The PDK used here is ASAP7 with modified .lib files: the timing, capacitance and power values were changed, while the .lef, .gds and wire RC files are unchanged. All results below are for the modified .lib, and differ from what the original PDK gives.

[src/rtl/lbm_pkg.sv]
// Shared LBM definitions: Q3.13 fixed-point type, D2Q9 weights, direction
// ordering and the node streamer FSM states.
package lbm_pkg;

    typedef logic signed [15:0] q3_13_t;

    localparam q3_13_t ONE_Q313 = 16'sh2000;
    localparam q3_13_t W_NULL   = 16'sh0e39;
    localparam q3_13_t W_SIDE   = 16'sh038e;
    localparam q3_13_t W_DIAG   = 16'sh00e4;

    typedef enum logic [3:0] {
        DIR_NULL = 4'd0,
        DIR_N    = 4'd1,
        DIR_NE   = 4'd2,
        DIR_E    = 4'd3,
        DIR_SE   = 4'd4,
        DIR_S    = 4'd5,
        DIR_SW   = 4'd6,
        DIR_W    = 4'd7,
        DIR_NW   = 4'd8
    } dir_e;

    localparam int unsigned NUM_DIRS    = 9;
    localparam int unsigned NUM_OUT_MAX = 12;

    typedef enum logic [1:0] {
        COLLECT = 2'd0,
        ISSUE   = 2'd1,
        EMIT    = 2'd2
    } state_e;

endpackage

[src/rtl/node_out_serializer.sv]
// Holds one node's collider results and plays them out as a registered
// valid/ready word stream, flagging the final word with m_last.
module node_out_serializer
    import lbm_pkg::*;
#(
    parameter int unsigned NUM_WORDS = 9
) (
    input  logic                         clk,
    input  logic                         rst_n,
    input  logic                         load,
    input  logic [NUM_OUT_MAX-1:0][15:0] words,
    input  logic                         m_ready,
    output logic                         m_valid,
    output logic [15:0]                  m_data,
    output logic                         m_last,
    output logic                         done
);

    localparam logic [3:0] LAST_IDX = 4'(NUM_WORDS - 1);

    logic [NUM_OUT_MAX-1:0][15:0] out_buf;
    logic [3:0]                   oidx;
    logic [3:0]                   next_idx;

    assign next_idx = oidx + 4'd1;
    assign done     = m_valid && m_ready && m_last;

    // m_data is preloaded from the buffer so the output stays registered.
    always_ff @(posedge clk) begin
        if (!rst_n) begin
            out_buf <= '0;
            oidx    <= '0;
            m_valid <= 1'b0;
            m_data  <= '0;
            m_last  <= 1'b0;
        end else if (load) begin
            out_buf <= words;
            oidx    <= '0;
            m_valid <= 1'b1;
            m_data  <= words[0];
            m_last  <= (LAST_IDX == 4'd0);
        end else if (m_valid && m_ready) begin
            if (m_last) begin
                m_valid <= 1'b0;
                m_last  <= 1'b0;
                oidx    <= '0;
            end else begin
                oidx    <= next_idx;
                m_data  <= out_buf[next_idx];
                m_last  <= (next_idx == LAST_IDX);
            end
        end
    end

endmodule

[src/rtl/collider_node_streamer.sv]
// Deserialises one D2Q9 node for the combinational collider, waits for its
// result and streams the post-collision populations back out.
module collider_node_streamer
    import lbm_pkg::*;
#(
    parameter int unsigned EMIT_MACRO = 0,
    parameter int unsigned CNT_W      = 32
) (
    input  logic              clk,
    input  logic              rst_n,
    input  logic [15:0]       omega_in,
    input  logic              s_valid,
    output logic              s_ready,
    input  logic [15:0]       s_data,
    input  logic              s_last,
    output logic              m_valid,
    input  logic              m_ready,
    output logic [15:0]       m_data,
    output logic              m_last,
    output logic [15:0]       col_omega,
    output logic [15:0]       col_f_null,
    output logic [15:0]       col_f_n,
    output logic [15:0]       col_f_ne,
    output logic [15:0]       col_f_e,
    output logic [15:0]       col_f_se,
    output logic [15:0]       col_f_s,
    output logic [15:0]       col_f_sw,
    output logic [15:0]       col_f_w,
    output logic [15:0]       col_f_nw,
    input  logic [15:0]       col_f_new_null,
    input  logic [15:0]       col_f_new_n,
    input  logic [15:0]       col_f_new_ne,
    input  logic [15:0]       col_f_new_e,
    input  logic [15:0]       col_f_new_se,
    input  logic [15:0]       col_f_new_s,
    input  logic [15:0]       col_f_new_sw,
    input  logic [15:0]       col_f_new_w,
    input  logic [15:0]       col_f_new_nw,
    input  logic [15:0]       col_rho,
    input  logic [15:0]       col_u_x,
    input  logic [15:0]       col_u_y,
    input  logic              col_busy,
    input  logic              col_newval_ready,
    output logic              err_frame,
    output logic [CNT_W-1:0]  node_count
);

    localparam int unsigned NUM_WORDS = (EMIT_MACRO != 0) ? NUM_OUT_MAX : NUM_DIRS;
    localparam logic [3:0]  LAST_IN   = 4'(NUM_DIRS - 1);

    state_e                       state;
    state_e                       state_nx;
    logic [3:0]                   idx;
    logic [NUM_DIRS-1:0][15:0]    f_q;
    logic [NUM_OUT_MAX-1:0][15:0] out_words;
    logic                         accept;
    logic                         at_end;
    logic                         frame_err;
    logic                         node_in;
    logic                         capture;
    logic                         ser_done;

    assign accept    = s_valid && s_ready;
    assign at_end    = (idx == LAST_IN);
    assign frame_err = accept && (s_last != at_end);
    assign node_in   = accept && s_last && at_end;

    always_ff @(posedge clk) begin
        if (!rst_n) begin
            state <= COLLECT;
        end else begin
            state <= state_nx;
        end
    end

    always_comb begin
        state_nx = state;
        unique case (state)
            COLLECT: if (node_in)  state_nx = ISSUE;
            ISSUE:   if (capture)  state_nx = EMIT;
            EMIT:    if (ser_done) state_nx = COLLECT;
            default:               state_nx = COLLECT;
        endcase
    end

    always_comb begin
        s_ready = 1'b0;
        capture = 1'b0;
        unique case (state)
            COLLECT: s_ready = rst_n;
            ISSUE:   capture = col_newval_ready && !col_busy;
            default: ;
        endcase
    end

    // A word carrying s_last always closes the frame, so a stray one is consumed.
    always_ff @(posedge clk) begin
        if (!rst_n) begin
            idx        <= '0;
            f_q        <= '0;
            col_omega  <= '0;
            err_frame  <= 1'b0;
            node_count <= '0;
        end else begin
            err_frame <= frame_err;
            if (accept) begin
                f_q[idx] <= s_data;
                if (idx == 4'd0) col_omega <= omega_in;
                if (s_last || at_end) idx <= '0;
                else                  idx <= idx + 4'd1;
            end
            if (ser_done) node_count <= node_count + 1'b1;
        end
    end

    assign col_f_null = f_q[DIR_NULL];
    assign col_f_n    = f_q[DIR_N];
    assign col_f_ne   = f_q[DIR_NE];
    assign col_f_e    = f_q[DIR_E];
    assign col_f_se   = f_q[DIR_SE];
    assign col_f_s    = f_q[DIR_S];
    assign col_f_sw   = f_q[DIR_SW];
    assign col_f_w    = f_q[DIR_W];
    assign col_f_nw   = f_q[DIR_NW];

    assign out_words[0]  = col_f_new_null;
    assign out_words[1]  = col_f_new_n;
    assign out_words[2]  = col_f_new_ne;
    assign out_words[3]  = col_f_new_e;
    assign out_words[4]  = col_f_new_se;
    assign out_words[5]  = col_f_new_s;
    assign out_words[6]  = col_f_new_sw;
    assign out_words[7]  = col_f_new_w;
    assign out_words[8]  = col_f_new_nw;
    assign out_words[9]  = col_rho;
    assign out_words[10] = col_u_x;
    assign out_words[11] = col_u_y;

    node_out_serializer #(
        .NUM_WORDS (NUM_WORDS)
    ) u_serializer (
        .clk     (clk),
        .rst_n   (rst_n),
        .load    (capture),
        .words   (out_words),
        .m_ready (m_ready),
        .m_valid (m_valid),
        .m_data  (m_data),
        .m_last  (m_last),
        .done    (ser_done)
    );

endmodule
[config.mk]
export PLATFORM = asap7
export DESIGN_NAME = collider_node_streamer
export DESIGN_NICKNAME = d
export VERILOG_FILES = /design/src/rtl/lbm_pkg.sv /design/src/rtl/node_out_serializer.sv /design/src/rtl/collider_node_streamer.sv
export SDC_FILE = /design/constraint.sdc
export NUM_CORES = 1
export LEC_CHECK = 0
export BUFFER_PORTS_ARGS = -buffer_cell BUFx2_ASAP7_75t_R
export CORE_UTILIZATION = 56
export CORNER = WC
export DETAILED_ROUTE_END_ITERATION = 16
export PLACE_DENSITY = 0.82
export SLEW_MARGIN = 10
export SYNTH_ARGS = -nofsm -noshare
export SYNTH_HDL_FRONTEND = slang
export SYNTH_SLANG_ARGS = --single-unit
export WC_NLDM_LIB_FILES = /design/modified/asap7sc7p5t_AO_RVT_SS_nldm_211120.lib /design/modified/asap7sc7p5t_INVBUF_RVT_SS_nldm_220122.lib /design/modified/asap7sc7p5t_OA_RVT_SS_nldm_211120.lib /design/modified/asap7sc7p5t_SIMPLE_RVT_SS_nldm_211120.lib /design/modified/asap7sc7p5t_SEQ_RVT_SS_nldm_220123.lib
[constraint.sdc]
# times in ps, capacitances in fF
create_clock -name clk -period 980 [get_ports clk]
set_input_delay 0 -clock clk [delete_from_list [all_inputs] [get_ports clk]]
set_output_delay 0 -clock clk [all_outputs]
set_load 1 [all_outputs]
[asap7_excerpts/config.mk]
# Excerpt of asap7/config.mk
# A value set with ?= is a default, which the design's own settings replace.
export DONT_USE_CELLS          = *x1p*_ASAP7* *xp*_ASAP7*
export DONT_USE_CELLS          += SDF* ICG*
export IO_PLACER_H             ?= M4
export IO_PLACER_V             ?= M5
export MIN_ROUTING_LAYER       ?= M2
export MIN_CLK_ROUTING_LAYER   ?= M4
export MAX_ROUTING_LAYER       ?= M7
[asap7_excerpts/tech.lef]
# Excerpt of asap7/lef/asap7_tech_1x_201209.lef
LAYER M1
  TYPE ROUTING ;
  DIRECTION VERTICAL ;
  PITCH 0.036 ;
  WIDTH 0.018 ;
END M1
LAYER M2
  TYPE ROUTING ;
  DIRECTION HORIZONTAL ;
  WIDTH 0.018 ;
  PITCH 0.045 0.036 ;
END M2
LAYER M3
  TYPE ROUTING ;
  DIRECTION VERTICAL ;
  PITCH 0.036 ;
  WIDTH 0.018 ;
END M3
LAYER M4
  TYPE ROUTING ;
  DIRECTION HORIZONTAL ;
  PITCH 0.048 ;
  WIDTH 0.024 ;
END M4
LAYER M5
  TYPE ROUTING ;
  DIRECTION VERTICAL ;
  PITCH 0.048 ;
  WIDTH 0.024 ;
END M5
LAYER M6
  TYPE ROUTING ;
  DIRECTION HORIZONTAL ;
  PITCH 0.064 ;
  WIDTH 0.032 ;
END M6
LAYER M7
  TYPE ROUTING ;
  DIRECTION VERTICAL ;
  PITCH 0.064 ;
  WIDTH 0.032 ;
  TYPE ROUTING ;
  DIRECTION VERTICAL ;
END M7
# Excerpt of asap7/lef/asap7sc7p5t_28_R_1x_220121a.lef
SITE asap7sc7p5t
  CLASS CORE ;
  SIZE 0.054 BY 0.270 ;
END asap7sc7p5t
[asap7_excerpts/setRC.tcl]
# Excerpt of asap7/setRC.tcl
# kohm/um and fF/um, for estimates until the routed wires are extracted.
set_layer_rc -layer M2 -resistance 4.62311E-02 -capacitance 1.84542E-01
set_layer_rc -layer M3 -resistance 3.63251E-02 -capacitance 1.53955E-01
set_layer_rc -layer M4 -resistance 2.03083E-02 -capacitance 1.89434E-01
set_layer_rc -layer M5 -resistance 1.93005E-02 -capacitance 1.71593E-01
set_layer_rc -layer M6 -resistance 1.18619E-02 -capacitance 1.76146E-01
set_layer_rc -layer M7 -resistance 1.25311E-02 -capacitance 1.47030E-01
set_wire_rc -signal -resistance 3.23151E-02 -capacitance 1.73323E-01
set_wire_rc -clock -resistance 5.13971E-02 -capacitance 1.44549E-01
[asap7_excerpts/modified/cells.lib]
/* modified .lib (not the original values) */
/* An excerpt, not the whole library; the values are the modified ones that the flow read. Cells:
   for some kinds of gate, the type with the most instances after synthesis of the first run. Some
   cells of the worst setup path after synthesis of the first run are included. Some of that path's
   arcs have their delay table, with only the index points near the path's slews and loads. Where
   several tables fit an arc's edges, the slowest sets its delay; tables that set no delay on this
   path are left out. Further tables are examples, with their first few index points only. Units and
   nominal conditions, the same in each file, are given once. Other cells, attributes and tables are
   omitted. */
/* /design/modified/asap7sc7p5t_AO_RVT_SS_nldm_211120.lib (modified) */
library (asap7sc7p5t_AO_RVT_SS_nldm_211120) {
  delay_model : table_lookup;
  capacitive_load_unit (1,ff);
  leakage_power_unit : "1pW";
  time_unit : "1ps";
  voltage_unit : "1V";
  input_threshold_pct_fall : 50;
  input_threshold_pct_rise : 50;
  nom_voltage : 0.63;
  output_threshold_pct_fall : 50;
  output_threshold_pct_rise : 50;
  slew_lower_threshold_pct_fall : 10;
  slew_lower_threshold_pct_rise : 10;
  slew_upper_threshold_pct_fall : 90;
  slew_upper_threshold_pct_rise : 90;
  lu_table_template (delay_template_7x7_x1) {
    variable_1 : input_net_transition;
    variable_2 : total_output_net_capacitance;
  }
  cell (AO21x1_ASAP7_75t_R) {
    area : 0.08748;
    leakage_power () {
      value : 1260.5;
    }
    pin (Y) {
      direction : output;
      function : "(A1 * A2) + (B)";
      max_capacitance : 46.08;
      timing () {
        related_pin : "A1";
        timing_sense : positive_unate;
        timing_type : combinational;
        cell_rise (delay_template_7x7_x1) {
          index_1 ("5, 10, 20");
          index_2 ("0.72, 1.44, 2.88");
          values ( \
            "32.3801, 39.2704, 51.965", \
            "34.0371, 40.9315, 53.6242", \
            "37.242, 44.0913, 56.7882" \
          );
        }
      }
    }
    pin (A1) {
      direction : input;
      capacitance : 0.44762;
      rise_capacitance : 0.44762;
      fall_capacitance : 0.441142;
    }
    pin (A2) {
      direction : input;
      capacitance : 0.459579;
      rise_capacitance : 0.459372;
      fall_capacitance : 0.459579;
    }
    pin (B) {
      direction : input;
      capacitance : 0.460353;
      rise_capacitance : 0.457047;
      fall_capacitance : 0.460353;
    }
  }
}
/* /design/modified/asap7sc7p5t_INVBUF_RVT_SS_nldm_220122.lib (modified) */
library (asap7sc7p5t_INVBUF_RVT_SS_nldm_211120) {
  lu_table_template (delay_template_7x7_x1) {
    variable_1 : input_net_transition;
    variable_2 : total_output_net_capacitance;
  }
  power_lut_template (power_template_7x7_x1) {
    variable_1 : input_transition_time;
    variable_2 : total_output_net_capacitance;
  }
  cell (BUFx2_ASAP7_75t_R) {
    area : 0.0729;
    leakage_power () {
      value : 1263.55;
    }
    pin (Y) {
      direction : output;
      function : "A";
      max_capacitance : 92.16;
      internal_power () {
        related_pin : "A";
        rise_power (power_template_7x7_x1) {
          index_1 ("5, 10");
          index_2 ("1.44, 2.88, 5.76");
          values ( \
            "0.0794217, 0.0830392, 0.0858702", \
            "0.0783238, 0.08182, 0.0846812" \
          );
        }
      }
    }
    pin (A) {
      direction : input;
      capacitance : 0.54702;
      rise_capacitance : 0.54702;
      fall_capacitance : 0.546885;
    }
  }
  cell (BUFx6f_ASAP7_75t_R) {
    area : 0.1458;
    pin (Y) {
      direction : output;
      function : "A";
      max_capacitance : 184.32;
      timing () {
        related_pin : "A";
        timing_sense : positive_unate;
        timing_type : combinational;
        cell_fall (delay_template_7x7_x1) {
          index_1 ("20, 40");
          index_2 ("2.88, 5.76, 11.52");
          values ( \
            "27.3678, 30.5829, 35.9462", \
            "33.9044, 37.1414, 42.4766" \
          );
        }
      }
    }
    pin (A) {
      direction : input;
      capacitance : 1.20878;
      rise_capacitance : 1.20878;
      fall_capacitance : 1.20746;
    }
  }
  cell (INVx1_ASAP7_75t_R) {
    area : 0.04374;
    leakage_power () {
      value : 629.371;
    }
    pin (Y) {
      direction : output;
      function : "!A";
      max_capacitance : 46.08;
      timing () {
        related_pin : "A";
        timing_sense : negative_unate;
        timing_type : combinational;
        cell_rise (delay_template_7x7_x1) {
          index_1 ("5, 10");
          index_2 ("0.72, 1.44");
          values ( \
            "12.5194, 18.4254", \
            "14.7489, 20.6956" \
          );
        }
      }
    }
    pin (A) {
      direction : input;
      capacitance : 0.572978;
      rise_capacitance : 0.572978;
      fall_capacitance : 0.572331;
    }
  }
}
/* /design/modified/asap7sc7p5t_OA_RVT_SS_nldm_211120.lib (modified) */
library (asap7sc7p5t_OA_RVT_SS_nldm_211120) {
  lu_table_template (delay_template_7x7_x1) {
    variable_1 : input_net_transition;
    variable_2 : total_output_net_capacitance;
  }
  power_lut_template (power_template_7x7_x1) {
    variable_1 : input_transition_time;
    variable_2 : total_output_net_capacitance;
  }
  cell (OA211x2_ASAP7_75t_R) {
    area : 0.11664;
    leakage_power () {
      value : 1055.02;
    }
    pin (Y) {
      direction : output;
      function : "(A1 * B * C) + (A2 * B * C)";
      max_capacitance : 92.16;
      internal_power () {
        related_pin : "C";
        when : "(!A1 * A2 * B)";
        rise_power (power_template_7x7_x1) {
          index_1 ("5, 10");
          index_2 ("1.44, 2.88");
          values ( \
            "0.100943, 0.103588", \
            "0.100468, 0.103121" \
          );
        }
      }
    }
    pin (A1) {
      direction : input;
      capacitance : 0.37559;
      rise_capacitance : 0.373545;
      fall_capacitance : 0.37559;
    }
    pin (A2) {
      direction : input;
      capacitance : 0.399564;
      rise_capacitance : 0.399564;
      fall_capacitance : 0.399191;
    }
    pin (B) {
      direction : input;
      capacitance : 0.302902;
      rise_capacitance : 0.302902;
      fall_capacitance : 0.298746;
    }
    pin (C) {
      direction : input;
      capacitance : 0.311379;
      rise_capacitance : 0.311379;
      fall_capacitance : 0.305663;
    }
  }
  cell (OAI21x1_ASAP7_75t_R) {
    area : 0.11664;
    pin (Y) {
      direction : output;
      function : "(!A1 * !A2) + (!B)";
      max_capacitance : 46.08;
      timing () {
        related_pin : "B";
        timing_sense : negative_unate;
        timing_type : combinational;
        when : "(!A1 * A2)";
        cell_rise (delay_template_7x7_x1) {
          index_1 ("20, 40, 80");
          index_2 ("0.72, 1.44");
          values ( \
            "12.9957, 15.9375", \
            "17.1548, 21.2634", \
            "22.302, 28.1228" \
          );
        }
      }
    }
    pin (A1) {
      direction : input;
      capacitance : 0.853439;
      rise_capacitance : 0.853439;
      fall_capacitance : 0.845338;
    }
    pin (A2) {
      direction : input;
      capacitance : 0.725725;
      rise_capacitance : 0.725725;
      fall_capacitance : 0.724174;
    }
    pin (B) {
      direction : input;
      capacitance : 0.969075;
      rise_capacitance : 0.968311;
      fall_capacitance : 0.969075;
    }
  }
}
/* /design/modified/asap7sc7p5t_SIMPLE_RVT_SS_nldm_211120.lib (modified) */
library (asap7sc7p5t_SIMPLE_RVT_SS_nldm_211120) {
  lu_table_template (delay_template_7x7_x1) {
    variable_1 : input_net_transition;
    variable_2 : total_output_net_capacitance;
  }
  cell (AND2x2_ASAP7_75t_R) {
    area : 0.08748;
    leakage_power () {
      value : 1897.11;
    }
    pin (Y) {
      direction : output;
      function : "(A * B)";
      max_capacitance : 92.16;
      timing () {
        related_pin : "A";
        timing_sense : positive_unate;
        timing_type : combinational;
        cell_rise (delay_template_7x7_x1) {
          index_1 ("5, 10");
          index_2 ("1.44, 2.88, 5.76");
          values ( \
            "24.3652, 29.2507, 37.8555", \
            "25.593, 30.4761, 39.0869" \
          );
        }
      }
    }
    pin (A) {
      direction : input;
      capacitance : 0.510145;
      rise_capacitance : 0.510145;
      fall_capacitance : 0.498356;
    }
    pin (B) {
      direction : input;
      capacitance : 0.559042;
      rise_capacitance : 0.558472;
      fall_capacitance : 0.559042;
    }
  }
  cell (NAND2x1_ASAP7_75t_R) {
    area : 0.08748;
    leakage_power () {
      value : 530.348;
    }
    pin (Y) {
      direction : output;
      function : "(!A) + (!B)";
      max_capacitance : 46.08;
      timing () {
        related_pin : "A";
        timing_sense : negative_unate;
        timing_type : combinational;
        cell_rise (delay_template_7x7_x1) {
          index_1 ("5, 10");
          index_2 ("0.72, 1.44, 2.88");
          values ( \
            "12.6808, 16.7017, 24.5741", \
            "14.0737, 18.1291, 26.0342" \
          );
        }
      }
    }
    pin (A) {
      direction : input;
      capacitance : 1.05438;
      rise_capacitance : 1.05438;
      fall_capacitance : 1.01736;
    }
    pin (B) {
      direction : input;
      capacitance : 1.05387;
      rise_capacitance : 1.05376;
      fall_capacitance : 1.05387;
    }
  }
  cell (NOR2x1_ASAP7_75t_R) {
    area : 0.08748;
    leakage_power () {
      value : 1054.97;
    }
    pin (Y) {
      direction : output;
      function : "(!A * !B)";
      max_capacitance : 46.08;
      timing () {
        related_pin : "A";
        timing_sense : negative_unate;
        timing_type : combinational;
        cell_rise (delay_template_7x7_x1) {
          index_1 ("5, 10");
          index_2 ("0.72, 1.44");
          values ( \
            "19.8015, 26.4046", \
            "22.1191, 28.7712" \
          );
        }
      }
    }
    pin (A) {
      direction : input;
      capacitance : 0.78037;
      rise_capacitance : 0.757866;
      fall_capacitance : 0.78037;
    }
    pin (B) {
      direction : input;
      capacitance : 0.793193;
      rise_capacitance : 0.793193;
      fall_capacitance : 0.791763;
    }
  }
  cell (OR2x2_ASAP7_75t_R) {
    area : 0.08748;
    leakage_power () {
      value : 1031.17;
    }
    pin (Y) {
      direction : output;
      function : "(A) + (B)";
      max_capacitance : 92.16;
    }
    pin (A) {
      direction : input;
      capacitance : 0.449382;
      rise_capacitance : 0.441411;
      fall_capacitance : 0.449382;
    }
    pin (B) {
      direction : input;
      capacitance : 0.46248;
      rise_capacitance : 0.46248;
      fall_capacitance : 0.461524;
    }
  }
  cell (OR3x1_ASAP7_75t_R) {
    area : 0.08748;
    pin (Y) {
      direction : output;
      function : "(A) + (B) + (C)";
      max_capacitance : 46.08;
      timing () {
        related_pin : "A";
        timing_sense : positive_unate;
        timing_type : combinational;
        cell_fall (delay_template_7x7_x1) {
          index_1 ("40, 80");
          index_2 ("0.72, 1.44");
          values ( \
            "46.3319, 51.548", \
            "55.2779, 60.9339" \
          );
        }
      }
    }
    pin (A) {
      direction : input;
      capacitance : 0.52172;
      rise_capacitance : 0.52172;
      fall_capacitance : 0.521017;
    }
    pin (B) {
      direction : input;
      capacitance : 0.485358;
      rise_capacitance : 0.479094;
      fall_capacitance : 0.485358;
    }
    pin (C) {
      direction : input;
      capacitance : 0.485853;
      rise_capacitance : 0.477365;
      fall_capacitance : 0.485853;
    }
  }
  cell (OR5x1_ASAP7_75t_R) {
    area : 0.11664;
    pin (Y) {
      direction : output;
      function : "(A) + (B) + (C) + (D) + (E)";
      max_capacitance : 46.08;
      timing () {
        related_pin : "B";
        timing_sense : positive_unate;
        timing_type : combinational;
        cell_fall (delay_template_7x7_x1) {
          index_1 ("10, 20");
          index_2 ("0.72, 1.44");
          values ( \
            "61.1046, 67.8054", \
            "62.7811, 69.498" \
          );
        }
      }
    }
    pin (A) {
      direction : input;
      capacitance : 0.458905;
      rise_capacitance : 0.458905;
      fall_capacitance : 0.456927;
    }
    pin (B) {
      direction : input;
      capacitance : 0.413002;
      rise_capacitance : 0.407078;
      fall_capacitance : 0.413002;
    }
    pin (C) {
      direction : input;
      capacitance : 0.411534;
      rise_capacitance : 0.403822;
      fall_capacitance : 0.411534;
    }
    pin (D) {
      direction : input;
      capacitance : 0.41275;
      rise_capacitance : 0.403666;
      fall_capacitance : 0.41275;
    }
    pin (E) {
      direction : input;
      capacitance : 0.448086;
      rise_capacitance : 0.438063;
      fall_capacitance : 0.448086;
    }
  }
  cell (OR5x2_ASAP7_75t_R) {
    area : 0.13122;
    pin (Y) {
      direction : output;
      function : "(A) + (B) + (C) + (D) + (E)";
      max_capacitance : 92.16;
      timing () {
        related_pin : "E";
        timing_sense : positive_unate;
        timing_type : combinational;
        cell_fall (delay_template_7x7_x1) {
          index_1 ("5, 10, 20");
          index_2 ("1.44, 2.88, 5.76");
          values ( \
            "82.2627, 89.9983, 101.978", \
            "83.4504, 91.1942, 103.158", \
            "85.3003, 93.0369, 105.034" \
          );
        }
      }
    }
    pin (A) {
      direction : input;
      capacitance : 0.458259;
      rise_capacitance : 0.458259;
      fall_capacitance : 0.451593;
    }
    pin (B) {
      direction : input;
      capacitance : 0.410469;
      rise_capacitance : 0.407077;
      fall_capacitance : 0.410469;
    }
    pin (C) {
      direction : input;
      capacitance : 0.4089;
      rise_capacitance : 0.403593;
      fall_capacitance : 0.4089;
    }
    pin (D) {
      direction : input;
      capacitance : 0.411127;
      rise_capacitance : 0.403992;
      fall_capacitance : 0.411127;
    }
    pin (E) {
      direction : input;
      capacitance : 0.446995;
      rise_capacitance : 0.437607;
      fall_capacitance : 0.446995;
    }
  }
  cell (XNOR2x2_ASAP7_75t_R) {
    area : 0.16038;
    leakage_power () {
      value : 2984.76;
    }
    pin (Y) {
      direction : output;
      function : "(A * B) + (!A * !B)";
      max_capacitance : 92.16;
      timing () {
        related_pin : "A";
        timing_sense : positive_unate;
        timing_type : combinational;
        when : "B";
        cell_rise (delay_template_7x7_x1) {
          index_1 ("5, 10, 20");
          index_2 ("1.44, 2.88");
          values ( \
            "35.7707, 42.3723", \
            "37.2553, 43.8591", \
            "40.1811, 46.7728" \
          );
        }
      }
    }
    pin (A) {
      direction : input;
      capacitance : 0.784906;
      rise_capacitance : 0.784198;
      fall_capacitance : 0.784906;
    }
    pin (B) {
      direction : input;
      capacitance : 0.747148;
      rise_capacitance : 0.747148;
      fall_capacitance : 0.673074;
    }
  }
}
/* /design/modified/asap7sc7p5t_SEQ_RVT_SS_nldm_220123.lib (modified) */
library (asap7sc7p5t_SEQ_RVT_SS_nldm_220123) {
  lu_table_template (delay_template_7x7) {
    variable_1 : input_net_transition;
    variable_2 : total_output_net_capacitance;
  }
  power_lut_template (passive_power_template_7x1) {
    variable_1 : input_transition_time;
  }
  cell (DFFHQNx1_ASAP7_75t_R) {
    area : 0.2916;
    leakage_power () {
      value : 1951.91;
    }
    pin (QN) {
      direction : output;
      function : "IQN";
      max_capacitance : 46.08;
      timing () {
        related_pin : "CLK";
        timing_sense : non_unate;
        timing_type : rising_edge;
        cell_fall (delay_template_7x7) {
          index_1 ("5, 10");
          index_2 ("1.44, 2.88, 5.76, 11.52");
          values ( \
            "70.2989, 82.1998, 99.5258, 127.917", \
            "71.9447, 83.8575, 101.188, 129.575" \
          );
        }
      }
    }
    pin (CLK) {
      direction : input;
      capacitance : 0.348378;
      rise_capacitance : 0.348322;
      fall_capacitance : 0.348378;
      internal_power () {
        when : "(!D * !QN)";
        fall_power (passive_power_template_7x1) {
          index_1 ("5, 10");
          values ( \
            "0.361042, 0.359359" \
          );
        }
      }
    }
    pin (D) {
      direction : input;
      capacitance : 0.409286;
      rise_capacitance : 0.409286;
      fall_capacitance : 0.404552;
    }
    ff (IQN,IQNN) {
      clocked_on : "CLK";
      next_state : "!D";
    }
  }
}
Results with the modified .lib:
# Cells and area after synthesis of the first run, for the excerpt's cell types
# cell_type count total_area_um2
set synth_cells_by_type {}
lappend synth_cells_by_type {BUFx2 517 37.689}
lappend synth_cells_by_type {DFFHQNx1 413 120.431}
lappend synth_cells_by_type {OA211x2 386 45.023}
lappend synth_cells_by_type {INVx1 277 12.116}
lappend synth_cells_by_type {NAND2x1 231 20.208}
lappend synth_cells_by_type {AO21x1 201 17.583}
lappend synth_cells_by_type {OR2x2 57 4.986}
lappend synth_cells_by_type {AND2x2 52 4.549}
lappend synth_cells_by_type {OR3x1 26 2.274}
lappend synth_cells_by_type {OAI21x1 24 2.799}
lappend synth_cells_by_type {NOR2x1 22 1.925}
lappend synth_cells_by_type {XNOR2x2 11 1.764}
lappend synth_cells_by_type {OR5x1 8 0.933}
lappend synth_cells_by_type {OR5x2 3 0.394}
lappend synth_cells_by_type {BUFx6f 2 0.292}
lappend synth_cells_by_type {{other types (20)} 202 22.060}
lappend synth_cells_by_type {total 2432 295.026}

# Slew, load and delay along the worst setup path after synthesis of the first run
# Ideal clock, no wire load.
dict set report synth_launch {
  path_type {reg-to-reg}
  launch_clk_at_ps 0.0
}
# cell_type arc edges input_transition_ps fanout load_fF arc_delay_ps
set synth_arcs {}
lappend synth_arcs {DFFHQNx1 {CLK -> QN} {rise -> fall} 0.0 7 4.65 91.2}
lappend synth_arcs {OR3x1 {A -> Y} {fall -> fall} 64.9 2 0.98 53.9}
lappend synth_arcs {OR4x1 {D -> Y} {fall -> fall} 21.6 1 1.21 61.0}
lappend synth_arcs {BUFx6f {A -> Y} {fall -> fall} 26.7 10 4.72 31.6}
lappend synth_arcs {OR5x1 {B -> Y} {fall -> fall} 14.8 1 1.21 66.4}
lappend synth_arcs {BUFx6f {A -> Y} {fall -> fall} 30.0 9 5.32 33.4}
lappend synth_arcs {OR5x2 {E -> Y} {fall -> fall} 15.8 1 0.97 82.0}
lappend synth_arcs {OAI21x1 {B -> Y} {fall -> rise} 28.2 1 0.41 13.2}
dict set report synth_path_end {
  arrival_time_ps 432.8
  required_time_ps 952.7
  setup_slack_ps 519.9
}

Results with the modified .lib:
==> results of run 1 <==
[cell type report]
type / instances / area [µm²]
Inverter: 279 / 12.3
Clock inverter: 3 / 0.292
Multi-Input combinational cell: 1215 / 124
Sequential cell: 413 / 120
Timing Repair Buffer: 1296 / 95.5
Fill cell: 2031 / 154
Clock buffer: 34 / 8.35
Tap cell: 168 / 4.90
[layout by cell type, fill, tap and decap left out, types with 3 or more instances in the layout]
| master | synthesis | final |
|---|---|---|
| AND2x2 | 52 | 52 |
| AND3x1 | 47 | 47 |
| AND4x1 | 16 | 16 |
| AND5x1 | 8 | 8 |
| AO21x1 | 201 | 201 |
| AO21x2 | 3 | 3 |
| AO32x1 | 11 | 11 |
| AO33x2 | 5 | 5 |
| AOI211x1 | 8 | 8 |
| AOI21x1 | 14 | 14 |
| AOI22x1 | 8 | 8 |
| BUFx10 | 0 | 6 |
| BUFx16f | 0 | 18 |
| BUFx2 | 517 | 1287 |
| BUFx3 | 6 | 5 |
| BUFx4f | 0 | 4 |
| BUFx8 | 0 | 4 |
| DFFHQNx1 | 413 | 411 |
| INVx1 | 277 | 274 |
| INVx2 | 2 | 4 |
| NAND2x1 | 231 | 231 |
| NOR2x1 | 22 | 22 |
| NOR3x1 | 3 | 3 |
| OA211x2 | 386 | 386 |
| OA21x2 | 35 | 35 |
| OAI21x1 | 24 | 24 |
| OR2x2 | 57 | 57 |
| OR3x1 | 26 | 26 |
| OR4x1 | 22 | 22 |
| OR4x2 | 4 | 4 |
| OR5x1 | 8 | 8 |
| OR5x2 | 3 | 3 |
| XNOR2x2 | 11 | 11 |
[worst max-delay path by stage]
stage,to,slack [ps]
final,col_omega[14],301
after global routing,col_omega[14],292
after CTS,u_serializer.m_data[14],332
after detailed placement,u_serializer.m_data[14],335
after global placement,u_serializer.m_data[14],348
after floorplan,node_count[24],520
[synth_stat cells]
library cell and count:
AND4x2 2, AND5x1 8, OR2x2 57, OA211x2 386, AO21x1 201, DFFHQNx1 413
AO32x1 11, INVx2 2, BUFx3 6, BUFx2 517, AND2x2 52, INVx1 277
OA22x2 2, OAI22x1 2, XNOR2x2 11, OR4x2 4, AOI211x1 8, OAI21x1 24
OR5x2 3, OR5x1 8, NAND2x1 231, NOR2x1 22, AOI22x1 8, AO21x2 3
AND4x1 16, BUFx6f 2, OA222x2 2, OR4x1 22, AO33x2 5, OR3x1 26
AOI21x1 14, AND3x1 47, NOR3x1 3, AO221x1 2, OA21x2 35
[worst max-delay path: stages (launching register included)]
cell and delay [ps]:
DFFHQNx1 88, AND4x1 137, AND3x1 113, BUFx6f 80
NAND2x1 100, OA211x2 89, BUFx2 34
[state kept, by name, summed over array words and instances (netlist names)]
signal,flops
col_f_e,16
u_serializer.m_valid,1
col_f_sw,16
u_serializer.m_last,1
col_f_ne,16
col_f_nw,16
err_frame,1
u_serializer.oidx,4
col_f_null,16
idx,4
u_serializer.m_data,16
u_serializer.out_buf,192
col_f_w,16
col_f_s,16
col_f_n,16
col_omega,16
state,2
col_f_se,16
node_count,32
[kinds of logic after synthesis]
logic type	count (synthesis)	share of synthesized area (%)
buffers and inverters	804	17.2
AOI/OAI and AO/OA	703	26.0
xor gates and xnor gates	11	0.598
DFF	413	40.8
and+or+nand+nor	501	15.4
[stage by stage]
stage	total power, µW	utilization (%)	area (µm²)
final	600	70.4	366
after global routing	611	70.4	366
after CTS	581	65.7	341
after detailed placement	379	56.9	295
after global placement	379	56.9	295
after floorplan	364	-	295
[power by group through the flow]
stage          Combinational [µW]  Clock (µW)  Sequential (µW)
5_1_grt                      78.3         211              322
3_5_place_dp                 46.6           0              332
4_1_cts                      60.7         198              322
3_3_place_gp                 46.1           0              332
2_1_floorplan                33.2           0              331
6_report                     76.0         202              322
[metal layers]
layer | wire (µm) | up-vias | global-route usage, %
M1 | - | 9469 | -
M2 | 2640 | 13600 | 33.1
M3 | 4690 | 3002 | 31.8
M4 | 1450 | 548 | 4.55
M5 | 475 | 24 | 3.22
M6 | 22 | 10 | 0
M7 | 25 | - | 0
[timing repair]
| item | in CTS | in global routing |
|---|---|---|
| hold buffers | 514 | 327 |
| setup buffers | 0 | 0 |
| endpoints found under the hold margin | 403 | 360 |
==> out/qor.yml, run 1 <==
clockPowerShare_pct: 33.7
io_pins: 443
switching_share_pct: 27.4
yosysSeqAreaShare_pct: 40.8
regToRegStartpoint: "state[1]"
drive_gt1_share_pct: 58.7
port_buffers: 442
synth_top_area_share_pct: 40.8
cp_max_fo: 52
synthTopCellsByArea: "DFFHQNx1 (41%), OA211x2 (15%), BUFx2 (13%), NAND2x1 (6.8%), AO21x1 (6.0%)"
netlist_instances: 2432
cp-end-kind: "flip-flop"
grt_max_degree: 260
die-area_um2: 623
clk_pin_slew_worst_paths_ps: 23
skew_ps: 13.0
via_count: 26700
relSlewSlack_pct: -4.84
power_density_mw_per_mm2: 1640
worstSetupStartpoint: "state[1]"
cts_htree_levels: 1
synth.avg_cell_area_um2: 0.121
ant_nets: 0
fin_hold_ws_ps: 1.27
worstPathArrival_ps: 791
area_delta_synth_final_pct: 23.9
dr.first_iter.drc_count: 869
overflow: 0
n_antenna_cell: 0
avgRoutedWirePerCell_um: 2.73
rsz0062_at_grt: "no"
yosys_warnings: 1
peakVddDrop_v: 0.00102
core_um2: 519
fin_tns_setup_ps: 0
crit_type: "flip-flop to flip-flop"
initial_core_util_pct: 56.8
cts_buffers: 21
hold_violations: 0
ys_seq_elements: 413
violations: "slew limit"
timing.final.crit_share_pct: 69.3
synth_area_leader_cell: "DFFHQNx1"
clkLatencyLatePin_ps: 126
dp_hpwl_um: 5360
p_leak_uw: 3.49
via_per_inst: 7.82
drt-pass1-iter-count: 4
min-delay-start: "col_f_new_s[15]"
place_congestion: 0.612
cts_root_buf: "BUFx8"
fmaxAchievable_ghz: 1.47
grt_pass1_wl_um: 11900
setup_viol: 0
die_x_um: 25.0
grt_pass1_vias: 21800
clockBufferDepth: 3
p_int_uw: 432
power_switching_uw: 165
hold_path_depth: 5
fin_ws_ps: 301
drv_cap: 0
r2r_cells: 6
crit_required_ps: 1092
drc: 0
numClockSinks: 413
holdPathEnd: "u_serializer.out_buf[95]"
dp_cells: 2529
synth_nets: 2663
status: "complete, but fails checks"
hp-class: "primary input to flip-flop"
synth.distinct_cells: 35
grtUsageTotal_pct: 15.0
fp-row-count: 84
reg2reg_setup_slack_ps: 301
timing_worst_slew_pin_value_ps: 335
pre_cts_slack_ps: 335
final_cells: 3408
pwr-share-seq_pct: 53.6
startpoint_type: "flip-flop"
maxSlewViolCount: 55
cts_tree: "built"
synth_area_um2: 295
die_h_um: 25.0
routed_wl_um: 9300
nets: 3457
layout_min_cycle_time_ps: 679
rr_endpoint: "col_omega[14]"
ctsResizeCount: 0
p_comb_share_pct: 12.7
Note: power is estimated with default switching activity, not from simulation.
==> run 2: changes to the inputs <==
--- a/config.mk
+++ b/config.mk
@@ -5,11 +5,12 @@
 export SDC_FILE = /design/constraint.sdc
 export NUM_CORES = 1
 export LEC_CHECK = 0
+export ABC_AREA = 1
 export BUFFER_PORTS_ARGS = -buffer_cell BUFx2_ASAP7_75t_R
 export CORE_UTILIZATION = 56
 export CORNER = WC
 export DETAILED_ROUTE_END_ITERATION = 16
-export PLACE_DENSITY = 0.82
+export PLACE_DENSITY = 0.81
 export SLEW_MARGIN = 10
 export SYNTH_ARGS = -nofsm -noshare
 export SYNTH_HDL_FRONTEND = slang
==> constraint.sdc (replaced) <==
# times in ps, capacitances in fF
create_clock -name clk -period 692 [get_ports clk]
set_input_delay 0 -clock clk [delete_from_list [all_inputs] [get_ports clk]]
set_output_delay 0 -clock clk [all_outputs]
set_load 1 [all_outputs]
Results with the modified .lib:
==> run 2 against run 1 <==
The run now ends clean. Total power rose by 46%. Die area rose by 2.8%. Combinational power rose by 29%. Clock-buffer cell count did not move. Largest power group unchanged. Setup slack got worse by 160 ps. Non-clock buffer count rose by 104. Via count fell by 0.39%. Routed wire length fell by 1.0%. Critical endpoint is now u_serializer.m_data[4]. Cell count rose by 8.2%.
==> out/qor.yml, run 2 <==
drive_gt1_share_pct: 52.1  # -6.6 points
cp-end-kind: "flip-flop"
crit_chain: "NOR2x2, BUFx2, NAND3x1, NAND2x2, OAI21x1, NOR2x1, OAI21x1, AOI21x1"
cp_max_fo: 16  # -69%
m4_length_um: 1170  # -20%
avgRoutedWirePerCell_um: 2.50  # -8.5%
via_count: 26600  # -0.39%
yosysSeqAreaShare_pct: 39.6  # -1.2 points
pre_cts_slack_ps: 171  # -164 ps
hold_violations: 0  # unchanged
ys_seq_elements: 413  # unchanged
synth_top_area_share_pct: 39.6  # -1.2 points
synth-simple-area-share_pct: 19.0  # +3.7 points
synth.distinct_cells: 30  # -14%
startpoint_type: "flip-flop"
synth_nets: 2678  # +0.56%
netlist_instances: 2447  # +0.62%
peakVddDrop_v: 0.00140  # +36%
synth_compound_area_share_pct: 28.0  # +2.0 points
drt-pass1-iter-count: 4  # unchanged
die_x_um: 25.3  # +1.4%
rsz0062_at_grt: "no"
grtUsageTotal_pct: 14.8  # -0.22 points
synth_xor_xnor_area_share_pct: 0.0528  # -0.55 points
timing.final.crit_share_pct: 80.3  # +11 points
cp_slowest_cell: "DFFHQNx3"
skew_ps: 22.1  # +9.14 ps
clk_pin_slew_worst_paths_ps: 26  # +3 ps
hp-class: "primary input to flip-flop"
synth_area_leader_cell: "DFFHQNx1"
cts_setup_buffers: 0  # unchanged
io_pins: 443  # unchanged
fmaxAchievable_ghz: 1.80  # +22%
numClockSinks: 413  # unchanged
cts_buffers: 22  # +4.8%
initial_core_util_pct: 57.0  # +0.21 points
synth_most_common_cell: "DFFHQNx1"
yosys_warnings: 1  # unchanged
fin_tns_setup_ps: 0  # unchanged
cp_common_cell: "OAI21x1"
fin_hold_ws_ps: 2.19  # +0.915 ps
cts_tree: "built"
synth_ff_type: "DFFHQNx1"
drc: 0  # unchanged
grt_max_degree: 136  # -48%
dp_hpwl_um: 5470  # +2.2%
synth.avg_cell_area_um2: 0.124  # +2.4%
synth-async-reset-ratio_pct: 0  # unchanged
core_um2: 533  # +2.6%
power_density_mw_per_mm2: 2210  # +35%
drv_cap: 0  # unchanged
ant_nets: 0  # unchanged
cts_root_buf: "BUFx8"
routed_wl_um: 9210  # -1.0%
die-area_um2: 640  # +2.8%
mostFrequentLayoutCells: "BUFx2 (1383), DFFHQNx1 (411), INVx1 (287)"
via_per_inst: 7.20  # -7.9%
synth_adder_area_share_pct: 0  # unchanged
status: "complete, no violations"
synth_area_um2: 304  # +3.0%
synth_common_cells: "DFFHQNx1 (413), BUFx2 (350), INVx1 (289)"
crit_type: "flip-flop to flip-flop"
die_h_um: 25.3  # +1.4%
top_register: "u_serializer.out_buf"
clockBufferDepth: 3  # unchanged
area_delta_synth_final_pct: 30.5
cpPeakStageDelay_ps: 123  # -14 ps
nets: 3732  # +8.0%
power_uw: 876  # +46%
crit_required_ps: 798  # -295 ps
layout_commonest_cell: "BUFx2"
synth_comb_area_leader: "compound AO/OA/AOI/OAI gates"
p_leak_uw: 3.80  # +8.9%
maxSlewViolCount: 0  # -100%
n_antenna_cell: 0  # unchanged
grt_pass1_vias: 22700  # +4.1%
largest_registers: "u_serializer.out_buf (192), node_count (32)"
worstPathArrival_ps: 662  # -130 ps
wl_m3_um: 4700  # +0.28%
largest_register_ffs: 192  # unchanged
timing_worst_slew_pin_value_ps: 272  # -63.9 ps
dr.first_iter.drc_count: 697  # -20%
grt_pass1_wl_um: 12200  # +2.1%
place_congestion: 0.603  # -1.5%
relSlewSlack_pct: 15.1  # +20 points
synthTopCellsByArea: "DFFHQNx1 (40%), OAI21x1 (11%), BUFx2 (8.4%), NAND2x1 (7.6%), OA211x2 (7.5%)"
fin_ws_ps: 136  # -165 ps
fp-row-count: 85  # +1.2%
port_buffers: 442  # unchanged
wl_m2_um: 2810  # +6.4%
layout_min_cycle_time_ps: 556  # -123 ps
cts_htree_levels: 1  # unchanged
setup_viol: 0  # unchanged
clkLatencyLatePin_ps: 137  # +11 ps
overflow: 0  # unchanged
-- run 2: changes by cell type in the layout (fill, tap and decap cells not counted), sizes merged, moves of 76 or more --
cell and delta:
AOI21 +158, OAI21 +251, OA211 -190, BUF +104, AO21 -178, NOR2 +76
-- run 2: metal layers --
| layer | GRT usage [%] | vias up | part of all wire (%) |
|---|---|---|---|
| M1 | - | 9886 | - |
| M2 | 31.7 | 13900 | 30 |
| M3 | 30.7 | 2277 | 51 |
| M4 | 4.87 | 446 | 13 |
| M5 | 4.69 | 0 | 5.8 |
| M6 | 0 | 0 | 0 |
| M7 | 0 | - | 0 |
-- run 2: timing repair --
action                    CTS  global route
gates resized for setup     0             0
hold endpoints to repair  382           379
hold buffers              553           370
-- run 2: kinds of logic (layout without fill, tap and decap cells) --
family                    Yosys count  count (layout)
AOI/OAI and AO/OA                 732             732
DFF                               413             413
and+or+nand+nor                   637             637
xor gates and xnor gates            1               1
buffers and inverters             664            1734
-- run 2: final timing paths --
kind	startpoint	endpoint	slack [ps]	cells past startpoint
max	u_serializer.oidx[0]	u_serializer.m_data[4]	136	8
min	omega_in[1]	col_omega[1]	2	7
max reg2reg	u_serializer.oidx[0]	u_serializer.m_data[4]	136	8
min reg2reg	u_serializer.out_buf[0]	u_serializer.out_buf[0]	74	1
-- run 2: power breakdown --
group	internal, µW	total, µW	switching [µW]
logic	42.1	98.2	53.1
registers	452	456	3.82
clock network	136	322	186
-- run 2: per-stage QoR --
| stage | instance area [µm²] | util [%] | instances |
|---|---|---|---|
| after floorplan | 304 | - | 2447 |
| after global placement | 317 | 59.5 | 2720 |
| after detailed placement | 317 | 59.5 | 2720 |
| after CTS | 368 | 69.0 | 3313 |
| after global routing | 396 | 74.4 | 3687 |
| final | 396 | 74.4 | 3687 |
-- run 2: critical path: cells and delay by family (launching register included) --
| kind | cells | cell delay (ps) |
|---|---|---|
| and+or+nand+nor | 4 | 218 |
| DFF | 1 | 123 |
| AOI/OAI and AO/OA | 3 | 90 |
| buffers and inverters | 1 | 94 |
-- run 2: layout make-up --
class	instances	area, µm²
multi-input cells	1370	143
fillers	2229	136
flip-flops and latches	413	120
repair buffers	1400	104
inverters	294	13.1
clock buffers	34	9.43
well taps	170	4.96
clock inverters	6	1.27
==> run 3: changes to the inputs <==
--- a/config.mk
+++ b/config.mk
@@ -5,12 +5,12 @@
 export SDC_FILE = /design/constraint.sdc
 export NUM_CORES = 1
 export LEC_CHECK = 0
-export ABC_AREA = 1
+export ABC_AREA = 0
 export BUFFER_PORTS_ARGS = -buffer_cell BUFx2_ASAP7_75t_R
 export CORE_UTILIZATION = 56
 export CORNER = WC
 export DETAILED_ROUTE_END_ITERATION = 16
-export PLACE_DENSITY = 0.81
+export PLACE_DENSITY = 0.82
 export SLEW_MARGIN = 10
 export SYNTH_ARGS = -nofsm -noshare
 export SYNTH_HDL_FRONTEND = slang
==> constraint.sdc (replaced) <==
# times in ps, capacitances in fF
create_clock -name clk -period 530 [get_ports clk]
set_input_delay 0 -clock clk [delete_from_list [all_inputs] [get_ports clk]]
set_output_delay 0 -clock clk [all_outputs]
set_load 1 [all_outputs]
Results with the modified .lib:
==> run 3 against run 2 <==
The run now ends with hold timing unresolved. Routed wire length up 2.3%. First-iteration DRC count up 26%. Sequential share of layout area up 2.4 points. Clock-buffer cell count down 8. Register-to-register slack worse by 120 ps. Total power up 24%. Global-route usage up 0.41 points. Clock skew down 9.6 ps. Sequential cell count unchanged.
==> out/qor.yml, run 3 (synthesis gave the netlist of run 1 again) <==
status: "complete, but fails checks"
violations: "hold timing"
die-area_um2: 623  # -2.7%
regToRegStartpoint: "u_serializer.oidx[1]"
drt-pass1-iter-count: 5  # +1
io_pins: 443  # unchanged
dp_hpwl_um: 5460  # -0.17%
timing.final.crit_share_pct: 96.2  # +16 points
grt_max_degree: 137  # +0.74%
timing_worst_slew_pin_value_ps: 305  # +33.9 ps
fmaxAchievable_ghz: 1.96  # +9.1%
clkLatencyLatePin_ps: 125  # -13 ps
clockBufferDepth: 3  # unchanged
nets: 3487  # -6.6%
drive_gt1_share_pct: 59.0  # +6.9 points
grt_pass1_vias: 22000  # -3.2%
r2r_cells: 6  # -2
core_um2: 519  # -2.6%
cts_buffers: 21  # -4.5%
cts_setup_buffers: 0  # unchanged
avgRoutedWirePerCell_um: 2.74  # +9.8%
multi_input_area_um2: 124  # -13%
drv_cap: 0  # unchanged
grt_pass1_wl_um: 12100  # -0.92%
via_per_inst: 7.78  # +8.0%
port_buffers: 442  # unchanged
fin_hold_ws_ps: -0.973  # -3.16 ps
cts_htree_levels: 1  # unchanged
initial_core_util_pct: 56.8  # -0.21 points
layout_commonest_cell: "BUFx2"
hold_buffers: 519  # -6.1%
regArea_um2: 120  # unchanged
ctsResizeCount: 0  # unchanged
layout_min_cycle_time_ps: 510  # -46.2 ps
die_x_um: 25.0  # -1.4%
peakVddDrop_v: 0.00172  # +23%
drc: 0  # unchanged
overflow: 0  # unchanged
area_delta_synth_final_pct: 24.5
rsz0062_at_grt: "no"
clk_pin_slew_worst_paths_ps: 27  # +2 ps
largest_register_ffs: 192  # unchanged
skew_ps: 12.5  # -9.57 ps
largest_registers: "u_serializer.out_buf (192), node_count (32)"
rr_endpoint: "u_serializer.m_data[5]"
grtUsageTotal_pct: 15.2  # +0.41 points
dr.first_iter.drc_count: 879  # +26%
startpoint_type: "flip-flop"
numClockSinks: 413  # unchanged
mostFrequentLayoutCells: "BUFx2 (1308), DFFHQNx1 (411), OA211x2 (386)"
cts_root_buf: "BUFx8"
cp_max_fo: 34  # +18
reg2reg_setup_slack_ps: 20  # -116 ps
maxSlewViolCount: 0  # unchanged
hold_violations: 2  # +2
n_antenna_cell: 0  # unchanged
cts_tree: "built"
top_register: "u_serializer.out_buf"
ant_nets: 0  # unchanged
relSlewSlack_pct: 4.53  # -11 points
die_h_um: 25.0  # -1.4%
fp-row-count: 84  # -1.2%
endpoint: "u_serializer.m_data[5]"
crit_required_ps: 648  # -150 ps
p_leak_uw: 3.51  # -7.6%
power_density_mw_per_mm2: 2970  # +34%
final_core_util_pct: 70.7  # -3.7 points
via_count: 26700  # +0.57%
setup_viol: 0  # unchanged
worstSetupStartpoint: "u_serializer.oidx[1]"
cp-end-kind: "flip-flop"
hp-class: "primary input to flip-flop"
crit_type: "flip-flop to flip-flop"
place_congestion: 0.611  # +1.3%
num-fill-cells: 2043  # -8.3%
worstPathArrival_ps: 628  # -34 ps
fin_tns_setup_ps: 0  # unchanged
routed_wl_um: 9420  # +2.3%
==> run 3: power breakdown <==
part / leakage, µW / switching (µW) / total [µW] / internal (µW)
combinational: 2.75 / 77.7 / 141 / 60.8
clock: 0.112 / 224 / 356 / 132
sequential: 0.647 / 2.84 / 593 / 590
total: 3.51 / 305 / 1090 / 782
==> run 3: layout make-up <==
cell class | count | share of cell area, %
multi-input combinational | 1215 | 33.7
sequential | 413 | 32.8
timing repair buffer | 1326 | 26.7
inverter | 279 | 3.35
clock buffer | 26 | 1.94
tap | 168 | 1.33
clock inverter | 8 | 0.183
==> run 3: worst max-delay path: stages, from the launching register on <==
cell      delay (ps)
DFFHQNx3         131
INVx3            104
BUFx2             85
OAI21x1           22
AO21x1            45
AO21x1            48
OA211x2           51
==> run 3: worst min-delay path by stage <==
stage,from,end,slack [ps],cells after the start
after floorplan,rst_n,s_ready,22,1
after global placement,col_f_new_sw[13],u_serializer.out_buf[109],54,2
after detailed placement,omega_in[15],col_omega[15],55,2
after CTS,col_f_new_null[5],u_serializer.out_buf[5],-62,3
after global routing,s_data[2],col_f_se[2],-2,4
final,col_f_new_nw[11],u_serializer.out_buf[139],-1,5
==> run 3: stage by stage <==
| stage | cells | power, µW | setup WS [ps] | area (µm²) | hold WS [ps] |
|---|---|---|---|---|---|
| after global placement | 2558 | 698 | 44.1 | 298 | 54.5 |
| after CTS | 3111 | 1060 | 38.4 | 343 | -61.9 |
| after global routing | 3435 | 1110 | 18.1 | 367 | -1.77 |
| final | 3435 | 1090 | 20.3 | 367 | -0.973 |
| after floorplan | 2432 | 671 | 69.9 | 295 | 21.8 |
| after detailed placement | 2558 | 699 | 39.2 | 298 | 54.7 |
==> run 3: routing by layer <==
metal | wire [µm] | vias to the layer above | track usage (%) | part of all wire [%]
M1 | - | 9526 | - | -
M2 | 2650 | 13600 | 32.8 | 28
M3 | 4670 | 3040 | 32.0 | 50
M4 | 1500 | 523 | 4.94 | 16
M5 | 580 | 6 | 4.00 | 6.2
M6 | 1 | 6 | 0 | 0.011
M7 | 12 | - | 0 | 0.13
